==> src/rtl/ifu_pkg.sv <==
// Shared types and constants for the instruction fetch unit.
// IFU_STATS_EN adds push/redirect statistics counters to the top level.
package ifu_pkg;

    localparam int IFU_AW      = 32;
    localparam int IFU_DW      = 32;
    localparam int INSTR_BYTES = 4;

    localparam logic [IFU_AW-1:0] PC_ALIGN_MASK =
        ~IFU_AW'(INSTR_BYTES - 1);

    typedef struct packed {
        logic [IFU_AW-1:0] pc;
        logic [IFU_DW-1:0] instr;
    } fetch_entry_t;

endpackage

==> src/rtl/ifu_fifo.sv <==
// Synchronous fetch buffer; pointers carry one extra wrap bit so
// full and empty are told apart without a separate counter.
module ifu_fifo
    import ifu_pkg::*;
#(
    parameter int  DEPTH = 4,
    parameter type T     = fetch_entry_t
) (
    input  logic                   clk,
    input  logic                   reset,
    input  logic                   push,
    input  T                       push_data,
    input  logic                   pop,
    input  logic                   flush,
    output T                       head,
    output logic [$clog2(DEPTH):0] count,
    output logic                   full,
    output logic                   empty
);

    localparam int PW = $clog2(DEPTH);
    localparam logic [PW:0] ONE = (PW+1)'(1);

    logic [PW:0] r_wr;
    logic [PW:0] r_rd;
    T            r_mem [DEPTH];

    always_ff @(posedge clk) begin
        if (reset) begin
            r_wr <= '0;
            r_rd <= '0;
        end else if (flush) begin
            r_wr <= '0;
            r_rd <= '0;
        end else begin
            if (push) begin
                r_wr <= r_wr + ONE;
            end
            if (pop && !empty) begin
                r_rd <= r_rd + ONE;
            end
        end
    end

    always_ff @(posedge clk) begin
        if (push && !flush) begin
            r_mem[r_wr[PW-1:0]] <= push_data;
        end
    end

    assign head  = r_mem[r_rd[PW-1:0]];
    assign count = r_wr - r_rd;
    assign empty = (r_wr == r_rd);
    assign full  = (r_wr[PW] != r_rd[PW]) &&
                   (r_wr[PW-1:0] == r_rd[PW-1:0]);

endmodule

==> src/rtl/instr_fetch_unit.sv <==
// Fetch initiator: owns the PC, issues into a 1-cycle memory, buffers words.
// Optional IFU_STATS_EN adds stat_fetch_cnt / stat_redirect_cnt outputs.
module instr_fetch_unit
    import ifu_pkg::*;
#(
    parameter int                    ADDR_WIDTH = 32,
    parameter int                    DATA_WIDTH = 32,
    parameter logic [ADDR_WIDTH-1:0] RESET_PC   = '0,
    parameter int                    FIFO_DEPTH = 4
) (
    input  logic                  clk,
    input  logic                  reset,
    output logic [ADDR_WIDTH-1:0] imem_addr,
    input  logic [DATA_WIDTH-1:0] imem_rdata,
    input  logic                  redirect_valid,
    input  logic [ADDR_WIDTH-1:0] redirect_pc,
    output logic                  out_valid,
    input  logic                  out_ready,
    output logic [DATA_WIDTH-1:0] out_instr,
    output logic [ADDR_WIDTH-1:0] out_pc
`ifdef IFU_STATS_EN
    ,
    output logic [31:0]           stat_fetch_cnt,
    output logic [31:0]           stat_redirect_cnt
`endif
);

    typedef struct packed {
        logic [ADDR_WIDTH-1:0] pc;
        logic [DATA_WIDTH-1:0] instr;
    } entry_t;

    localparam int CW = $clog2(FIFO_DEPTH) + 1;
    localparam logic [ADDR_WIDTH-1:0] PC_INC  = ADDR_WIDTH'(INSTR_BYTES);
    localparam logic [ADDR_WIDTH-1:0] W_ALIGN = ~ADDR_WIDTH'(INSTR_BYTES - 1);
    localparam logic [CW:0]           OCC_MAX = (CW+1)'(FIFO_DEPTH);

    logic [ADDR_WIDTH-1:0] r_pc;
    logic                  r_inflight;
    logic [ADDR_WIDTH-1:0] r_inflight_pc;

    logic [ADDR_WIDTH-1:0] w_redir_pc;
    logic [CW-1:0]         w_count;
    logic [CW:0]           w_occ;
    logic                  w_full;
    logic                  w_empty;
    logic                  w_push;
    logic                  w_pop;
    logic                  w_issue;
    entry_t                w_push_data;
    entry_t                w_head;

    assign w_redir_pc = redirect_pc & W_ALIGN;
    assign w_pop      = !w_empty && out_ready;
    assign w_push     = r_inflight && !redirect_valid;

    // Occupancy after this cycle's pop, plus the word in flight, plus the
    // fetch under consideration must fit in the buffer.
    assign w_occ = (CW+1)'(w_count) + (CW+1)'(r_inflight)
                 + (CW+1)'(1) - (CW+1)'(w_pop);

    assign w_issue = !redirect_valid && (w_occ <= OCC_MAX);

    assign w_push_data.pc    = r_inflight_pc;
    assign w_push_data.instr = imem_rdata;

    always_ff @(posedge clk) begin
        if (reset) begin
            r_pc          <= RESET_PC;
            r_inflight    <= 1'b0;
            r_inflight_pc <= '0;
        end else if (redirect_valid) begin
            r_pc       <= w_redir_pc;
            r_inflight <= 1'b0;
        end else if (w_issue) begin
            r_inflight    <= 1'b1;
            r_inflight_pc <= r_pc;
            r_pc          <= r_pc + PC_INC;
        end else begin
            r_inflight <= 1'b0;
        end
    end

    ifu_fifo #(
        .DEPTH (FIFO_DEPTH),
        .T     (entry_t)
    ) u_fifo (
        .clk       (clk),
        .reset     (reset),
        .push      (w_push),
        .push_data (w_push_data),
        .pop       (w_pop),
        .flush     (redirect_valid),
        .head      (w_head),
        .count     (w_count),
        .full      (w_full),
        .empty     (w_empty)
    );

    a_no_overflow: assert property (
        @(posedge clk) disable iff (reset)
        !(w_push && w_full && !w_pop)
    );

    assign imem_addr = r_pc;
    assign out_valid = !w_empty;
    assign out_pc    = w_empty ? '0 : w_head.pc;
    assign out_instr = w_empty ? '0 : w_head.instr;

`ifdef IFU_STATS_EN
    logic [31:0] r_fetch_cnt;
    logic [31:0] r_redirect_cnt;

    always_ff @(posedge clk) begin
        if (reset) begin
            r_fetch_cnt    <= '0;
            r_redirect_cnt <= '0;
        end else begin
            if (w_push) begin
                r_fetch_cnt <= r_fetch_cnt + 32'd1;
            end
            if (redirect_valid) begin
                r_redirect_cnt <= r_redirect_cnt + 32'd1;
            end
        end
    end

    assign stat_fetch_cnt    = r_fetch_cnt;
    assign stat_redirect_cnt = r_redirect_cnt;
`endif

endmodule
==> config.mk <==
export PLATFORM = ihp-sg13g2
export DESIGN_NAME = instr_fetch_unit
export DESIGN_NICKNAME = d
export VERILOG_FILES = /design/src/rtl/ifu_pkg.sv /design/src/rtl/ifu_fifo.sv /design/src/rtl/instr_fetch_unit.sv
export SDC_FILE = /design/constraint.sdc
export NUM_CORES = 1
export LEC_CHECK = 0
export BUFFER_PORTS_ARGS = -buffer_cell sg13g2_buf_2
export CAP_MARGIN = 20
export CORE_MARGIN = 24
export CORE_UTILIZATION = 45
export DETAILED_ROUTE_END_ITERATION = 7
export HOLD_SLACK_MARGIN = 0.15
export PLACE_DENSITY = 0.65
export SLEW_MARGIN = 10
export SYNTH_ARGS = -nofsm -noshare
export SYNTH_HDL_FRONTEND = slang
export SYNTH_HIERARCHICAL = 1
export SYNTH_SLANG_ARGS = --single-unit
==> constraint.sdc <==
create_clock -name clk -period 1.72 [get_ports clk]
set_input_delay 0.086 -clock clk [delete_from_list [all_inputs] [get_ports clk]]
set_output_delay 0.086 -clock clk [all_outputs]
set_load 0.01 [all_outputs]
==> impl_metrics.csv, run 1 <==
group,metric,value,unit
timing,slew_viol_final,0,
worst_hold_path,hold_start,"out_ready",
setup_path,path_max_fanout,8,
pwr,peakVddDrop,0.00667,V
grt,grt_max_degree,9,
cts,cts_num_sinks,325,
layout,drive_gt1_share,17.1,%
grt,grt_use_total,7.60,%
timing,fin_setup_tns,0,ns
cts,clockBufferDepth,3,
status,status,"finished clean",
pwr,p_int,15800,µW
run,maxCapViolCount,0,
timing,grt_setup_unrepaired,"no",
timing,fanout_violations,0,
drt,wl_per_cell,28.9,µm
drt,detail_route.iter0.violations,397,
cts,clk_latency,0.32,ns
timing,final_hold_viol_count,0,
drt,drc,0,
layout,diodes,0,
floorplanning,core_area,61600,µm²
layout,fin_nets,1877,
setup_path,r2r-end,"imem_addr[9]",
floorplanning,io_pins,165,
floorplanning,start_util,46.0,%
drt,drtPass1Iterations,5,
timing,maxSlewHeadroom,87.7,%
layout,final_cell_mix,"325 x tiehi, 320 x dfrbpq_1, 261 x mux2_1",
pwr,pwr-share-clk,36.0,%
timing,fmax,0.616,GHz
floorplanning,dieHeight,299,µm
drt,wl_metal3,23900,µm
pwr,p_comb_share,5.6,%
logic_synthesis,synth_warnings,4,
cts,h-tree-depth,3,
timing,clock_skew,0.0123,ns
setup_path,worstSetupPathType,"register to register",
pwr,power.switching,2800,µW
floorplanning,die_w,299,µm
setup_path,regToRegStartpoint,"u_fifo/r_wr[2]",
drt,ant_nets,0,
pwr,pwr-share-seq,58.4,%
pwr,p_per_area,522,nW/µm²
pwr,p_leak,1.87,µW
worst_hold_path,hold_depth,5,
timing,tightestPinTransition,0.308,ns
cts,cts_made_buffers,50,
layout,final_common_cell,"tiehi",
logic_synthesis,syn_avg_cell_area,24.6,µm²
timing,fin_crit_sh,94.4,%
drt,drt-total-wl,52500,µm
place,port_buffers,160,
pwr,switching_share,15.0,%
drt,drt-metal2-wl,27800,µm
setup_path,crit_path_start_kind,"register",
layout,nFillCells,3042,
cts,cts.root.buffer_cell,"buf_8",
grt,first_global_vias,11200,
worst_hold_path,min_path_type,"input port to register",
floorplanning,row_count,65,
floorplanning,n_tap_cell,0,
logic_synthesis,synthesis.area,28300,µm²
logic_synthesis,syn_inst,1152,
grt,antenna_found_initial,0,
cts,path_clk_slew,0.03,ns
floorplanning,die-area,89400,µm²
setup_path,reg2regPathDepth,10,
layout,area.growth.synth_to_final,26.0,%
setup_path,cp.arrival,1.79,ns
layout,fin_util,58.0,%
timing,setup_viol,0,
grt,grt_overflow,0,
place,place_congestion,0.538,
grt,grt_pass1_wl,80000,µm
drt,viasPerCell,5.61,
setup_path,cp-end-kind,"register",
setup_path,ff2ff_setup_slack,0.1,ns
timing,min_period,1.62,ns
place,place_hpwl,39500,µm
cts,tritoncts,"done",
setup_path,cp.required,1.89,ns
drt,vias,10200,
drt,dr_wl_metal4,894,µm
[routing by layer]
| metal | track usage, % | vias up | part of all wire (%) |
|---|---|---|---|
| Metal1 | - | 5451 | - |
| Metal2 | 18.0 | 4593 | 53 |
| Metal3 | 12.7 | 133 | 45 |
| Metal4 | 0.177 | 0 | 1.7 |
| Metal5 | 0 | - | 0 |
[stage by stage]
step	cells	cell area (µm²)	hold WS (ns)	setup WS [ns]	total power, µW
floorplan	1484	30700	0.189	0.162	11600
global placement	1687	32100	0.275	0.134	11900
detailed placement	1687	32100	0.270	0.102	11900
CTS	1810	35600	0.184	0.0169	18700
global route	1815	35700	0.206	0.00147	19100
finish	1815	35700	0.217	0.0966	18600
[worst max path at each step]
stage	start	endpoint	slack, ns	cells past startpoint
2_1_floorplan	u_fifo/r_wr[0]	r_inflight_pc[12]	0.16	12
3_3_place_gp	u_fifo/r_rd[0]	imem_addr[30]	0.13	9
3_5_place_dp	u_fifo/r_rd[0]	imem_addr[30]	0.10	9
4_1_cts	u_fifo/r_wr[0]	out_instr[19]	0.02	8
5_1_grt	u_fifo/r_wr[0]	out_instr[17]	0.001	8
6_report	u_fifo/r_wr[2]	imem_addr[9]	0.1	10
[power groups by stage]
stage / Combinational [µW] / Sequential, µW / Clock [µW]
detailed placement: 947 / 11000 / 0
global route: 1150 / 10900 / 7050
global placement: 936 / 11000 / 0
finish: 1050 / 10900 / 6700
CTS: 1050 / 10900 / 6790
floorplan: 695 / 10900 / 0
[state kept, by name, indices dropped and copies added, names as in the netlist, named ones only]
signal	cells
r_inflight_pc	30
u_fifo/r_wr	3
imem_addr	30
r_inflight	1
u_fifo/r_mem	256
u_fifo/r_rd	3
[repair_timing]
item / 4_1_cts / 5_1_grt
hold buffers: 65 / 0
pin swaps: 0 / 4
setup buffers: 0 / 5
hold endpoints to repair: 169 / 0
gates resized for setup: 9 / 8
setup endpoints to repair: 33 / 54
[final cells by class]
| class | count | area, µm² | area share, % |
|---|---|---|---|
| Clock buffer | 58 | 2410 | 6.76 |
| Inverter | 17 | 92.5 | 0.259 |
| Tie cell | 335 | 2430 | 6.81 |
| Multi-Input combinational cell | 717 | 11100 | 31.0 |
| Timing Repair Buffer | 363 | 3780 | 10.6 |
| Sequential cell | 325 | 15900 | 44.6 |
[critical path: stages (launching register included)]
cell	delay, ns
dfrbpq_1	0.23
xor2_1	0.18
buf_1	0.11
xnor2_1	0.10
inv_1	0.08
a21oi_2	0.09
buf_1	0.19
or3_1	0.13
buf_1	0.14
o21ai_1	0.09
a221oi_1	0.14
No activity file was read; power rests on OpenSTA's default activity.
==> run 2, diff against run 1 <==
ABC_AREA = 1   (was default)
==> impl_metrics.csv, run 2 <==
group,metric,value,unit
floorplanning,io_pins,165,
floorplanning,n_tap_cell,0,
layout,drive_gt1_share,18.5,%
pwr,p_leak,1.86,µW
logic_synthesis,syn_avg_cell_area,16.6,µm²
pwr,p_per_area,509,nW/µm²
cts,clockBufferDepth,3,
layout,diodes,0,
cts,cts_made_buffers,50,
cts,cts_num_sinks,325,
drt,vias,13200,
grt,grt_use_total,8.16,%
pwr,total_power,18700,µW
setup_path,cp_num_buf_inv,2,
timing,clock_skew,0.0110,ns
grt,first_global_vias,13900,
logic_synthesis,syn_inst,1734,
logic_synthesis,synthesis.area,28800,µm²
grt,grt_pass1_wl,89300,µm
drt,drtPass1Iterations,4,
timing,fin_crit_sh,123,%
timing,tightestPinTransition,0.472,ns
timing,grt_setup_unrepaired,"yes",
setup_path,crit_chain,"nand2_2 > nor3_2 > nand4_1 > buf_2 > nor3_2 > nand4_1 > nor3_2 > nand4_1 > nor3_2 > nand4_1 > nor3_2 > nand3_1 > nor3_2 > buf_1 > nand3_1 > nand3_1 > a21oi_1",
drt,drt-total-wl,56800,µm
timing,fin_setup_tns,-2.20,ns
timing,fanout_violations,0,
setup_path,cp-end-kind,"register",
timing,setup_slack,-0.395,ns
drt,viasPerCell,5.35,
setup_path,crit_top_cell,"nor3_2",
place,port_buffers,160,
status,status,"finished, violations left",
run,maxCapViolCount,0,
layout,area.growth.synth_to_final,28.1,%
cts,path_clk_slew,0.03,ns
cts,tritoncts,"done",
grt,grt_max_degree,9,
pwr,peakVddDrop,0.0133,V
timing,slew_viol_final,0,
drt,detail_route.iter0.violations,528,
place,place_hpwl,43600,µm
cts,h-tree-depth,3,
floorplanning,start_util,45.7,%
floorplanning,die-area,90500,µm²
setup_path,crit_path_start_kind,"register",
layout,largest_reg_flops,256,
timing,min_period,2.11,ns
grt,antenna_found_initial,0,
timing,setup_viol,10,
status,violations,"negative setup slack",
floorplanning,row_count,66,
layout,final_common_cell,"nand2_1",
cts,clk_latency,0.32,ns
floorplanning,core_area,63000,µm²
timing,fmax,0.473,GHz
floorplanning,dieHeight,301,µm
setup_path,path_max_fanout,3,
setup_path,cp.required,1.92,ns
setup_path,crit_slowest_cell,"dfrbpq_2",
timing,final_hold_viol_count,0,
layout,fin_area,36900,µm²
layout,final_cell_mix,"352 x nand2_1, 325 x tiehi, 320 x dfrbpq_1",
setup_path,cp.arrival,2.31,ns
worst_hold_path,min_path_type,"register to register",
grt,grt_overflow,0,
place,place_congestion,0.519,
drt,wl_per_cell,23.0,µm
drt,ant_nets,0,
timing,maxSlewHeadroom,81.2,%
setup_path,path_delay_family,"simple AND/OR/NAND/NOR gates",
layout,fin_util,58.5,%
place,dpl_cell_area,33000,µm²
cts,cts.root.buffer_cell,"buf_8",
layout,fin_nets,2536,
floorplanning,die_w,301,µm
setup_path,worstSetupPathType,"register to register",
drt,drc,0,
setup_path,cpPeakStageDelay,0.18,ns
logic_synthesis,synth_warnings,4,
run 2: changes by cell type in the layout (fill, tap and decap cells not counted), moves of 61 or more:
cell / delta
inv_1: +93
nor2_2: +61
a21oi_1: +139
buf_1: +93
a22oi_1: +90
o21ai_1: +220
mux2_1: -261
mux4_1: -64
nand2_1: +273
run 2: final timing paths:
check / cells past startpoint / end / from / slack (ns)
worst min register to register: 2 / u_fifo/r_mem[2][36] / u_fifo/r_mem[2][36] / 0.29
worst max-delay path: 17 / imem_addr[31] / imem_addr[3] / -0.39
worst max register to register: 17 / imem_addr[31] / imem_addr[3] / -0.39
worst min-delay path: 2 / u_fifo/r_mem[2][36] / u_fifo/r_mem[2][36] / 0.29
run 2: power by group:
group / internal [µW] / total (µW) / switching [µW]
registers: 10800 / 10900 / 154
logic: 520 / 1090 / 568
clock network: 4450 / 6720 / 2270
run 2: layout make-up:
class                   count  area, µm²
clock buffers              58       2410
fillers                  3389      26100
inverters                 120        682
multi-input cells        1152      10500
flip-flops and latches    325      15900
tie cells                 329       2390
repair buffers            490       4940
run 2: per-stage QoR:
stage / instances / setup slack [ns] / hold slack, ns
after floorplan: 2060 / -0.613 / 0.147
after global placement: 2336 / -0.342 / 0.277
after detailed placement: 2336 / -0.377 / 0.280
after CTS: 2471 / -0.359 / 0.288
after global routing: 2474 / -0.606 / 0.298
final: 2474 / -0.395 / 0.285
run 2: worst min-delay path: stages, from the launching register on:
cell and delay [ns]:
dfrbpq_1 0.17, nand2_1 0.04, o21ai_1 0.04
run 2: routing by layer:
| metal | part of all wire [%] | wire length (µm) | track usage [%] |
|---|---|---|---|
| Metal5 | 0 | 0 | 0 |
| Metal3 | 46 | 26300 | 14.0 |
| Metal4 | 1.6 | 882 | 0 |
| Metal2 | 52 | 29600 | 19.1 |
run 2: repair_timing:
action,in CTS,in global routing
resized for setup,22,44
pin swaps,3,7
setup buffers,11,12
endpoints found under the setup margin,74,96
hold buffers,66,0
endpoints found under the hold margin,172,0
==> run 3, diff against run 2 <==
SETUP_SLACK_MARGIN = 0.2   (was default)
==> impl_metrics.csv, run 3 (synthesis gave the netlist of run 2 again) <==
group,metric,value,unit
grt,antenna_found_initial,0,
floorplanning,row_count,66,
pwr,peakVddDrop,0.0384,V
cts,clockBufferDepth,3,
setup_path,crit_path_start_kind,"register",
setup_path,path_max_fanout,3,
floorplanning,n_tap_cell,0,
floorplanning,io_pins,165,
timing,grt_setup_unrepaired,"yes",
cts,tritoncts,"done",
cts,path_clk_slew,0.03,ns
floorplanning,core_area,63000,µm²
setup_path,cp-end-kind,"register",
setup_path,ff2ff_setup_slack,-0.62,ns
status,violations,"negative setup slack",
setup_path,cpPeakStageDelay,0.19,ns
layout,area.growth.synth_to_final,34.9,%
setup_path,crit_slowest_cell,"nand4_1",
drt,drc,0,
pwr,p_leak,1.79,µW
drt,drt-total-wl,58800,µm
cts,cts_num_sinks,325,
drt,ant_nets,0,
grt,grt_overflow,0,
setup_path,crit_chain,"nand2_2 > nor3_2 > nand4_1 > buf_2 > nor3_2 > nand4_1 > buf_1 > nor3_2 > nand4_1 > nor3_2 > nand4_1 > nor3_2 > nand3_1 > nor3_2 > nand2_2 > nand2_1 > nand3_1 > a21oi_1",
drt,detail_route.iter0.violations,695,
cts,h-tree-depth,3,
layout,final_common_cell,"nand2_1",
layout,multi_input_area,10800,µm²
floorplanning,die-area,90500,µm²
grt,grt_max_degree,9,
timing,fanout_violations,0,
drt,wl_per_cell,23.2,µm
worst_hold_path,min_path_type,"register to register",
grt,first_global_vias,14000,
worst_hold_path,hold_depth,2,
setup_path,crit_top_cell,"nor3_2",
setup_path,reg2regPathDepth,18,
layout,largest_reg_flops,256,
setup_path,cp.arrival,2.53,ns
timing,min_period,2.34,ns
place,port_buffers,160,
timing,maxSlewHeadroom,90.9,%
place,place_hpwl,42800,µm
timing,fin_crit_sh,136,%
layout,drive_gt1_share,22.7,%
pwr,p_per_area,488,nW/µm²
setup_path,regToRegStartpoint,"imem_addr[3]",
timing,final_hold_viol_count,0,
place,place_congestion,0.519,
cts,cts_made_buffers,50,
floorplanning,die_w,301,µm
timing,tightestPinTransition,0.227,ns
drt,drtPass1Iterations,5,
cts,clk_latency,0.32,ns
timing,hold_slack,0.287,ns
timing,clock_skew,0.00829,ns
layout,fin_nets,2598,
floorplanning,dieHeight,301,µm
floorplanning,start_util,45.7,%
layout,nFillCells,3197,
grt,grt_use_total,8.18,%
setup_path,cp.required,1.91,ns
timing,setup_slack,-0.618,ns
status,status,"finished, violations left",
worst_hold_path,whs_endpoint,"u_fifo/r_mem[1][35]",
worst_hold_path,hold_start,"u_fifo/r_mem[1][35]",
drt,viasPerCell,5.41,
timing,slew_viol_final,0,
grt,grt_pass1_wl,90300,µm
timing,fmax,0.428,GHz
setup_path,worstSetupPathType,"register to register",
timing,setup_viol,18,
drt,vias,13700,
cts,cts.root.buffer_cell,"buf_8",
layout,diodes,0,
setup_path,r2r-end,"imem_addr[31]",
layout,seq_area,15900,µm²
pwr,total_power,18900,µW
layout,final_cell_mix,"345 x nand2_1, 325 x tiehi, 315 x dfrbpq_1",
run,maxCapViolCount,0,
## run 3: power by group
group / total [µW] / internal (µW) / switching [µW]
clock network: 6730 / 4460 / 2280
registers: 10900 / 10800 / 157
logic: 1270 / 666 / 603
## run 3: critical path, delay by kind of cell, from the launching register on
kind	cells	cell delay, ns
simple gates	15	1.71
flops	1	0.18
compound gates	1	0.07
buf+inv	2	0.23
## run 3: through the flow
step                      instances  instance area, µm²  setup WS [ns]  TNS, ns  util, %
after floorplan                2060               31200         -0.613    -3.43        -
after global placement         2333               32900         -0.343    -1.80     52.3
after detailed placement       2333               32900         -0.385    -2.20     52.3
after CTS                      2494               37000         -0.394    -3.29     58.8
after global routing           2536               38800         -0.798    -9.56     61.6
final                          2536               38800         -0.618    -6.82     61.6
## run 3: repair_timing
action                     CTS  global route
setup buffers               38            42
pin swaps                   10            32
hold endpoints to repair   169             0
setup endpoints to repair  109           153
hold buffers                65             0
resized for setup           85           198
## run 3: routing by layer
| layer | global-route usage, % | wire [µm] | vias to the layer above |
|---|---|---|---|
| Metal4 | 0 | 1120 | 7 |
| Metal5 | 0 | 24 | - |
| Metal3 | 13.5 | 26100 | 209 |
| Metal2 | 19.8 | 31500 | 6171 |
| Metal1 | - | - | 7331 |
## run 3: worst max path at each step
stage | slack [ns] | to | startpoint | cells past startpoint
finish | -0.62 | imem_addr[31] | imem_addr[3] | 18
global route | -0.80 | imem_addr[31] | imem_addr[5] | 18
CTS | -0.39 | imem_addr[30] | imem_addr[3] | 17
detailed placement | -0.39 | imem_addr[30] | imem_addr[5] | 16
global placement | -0.34 | imem_addr[29] | imem_addr[5] | 17
floorplan | -0.61 | imem_addr[31] | imem_addr[3] | 16
## run 3: final cells by class
class,count,share of cell area [%]
multi-input combinational,1152,27.7
sequential,325,41.1
clock buffer,58,6.22
tie,329,6.15
timing repair buffer,552,17.0
inverter,120,1.83
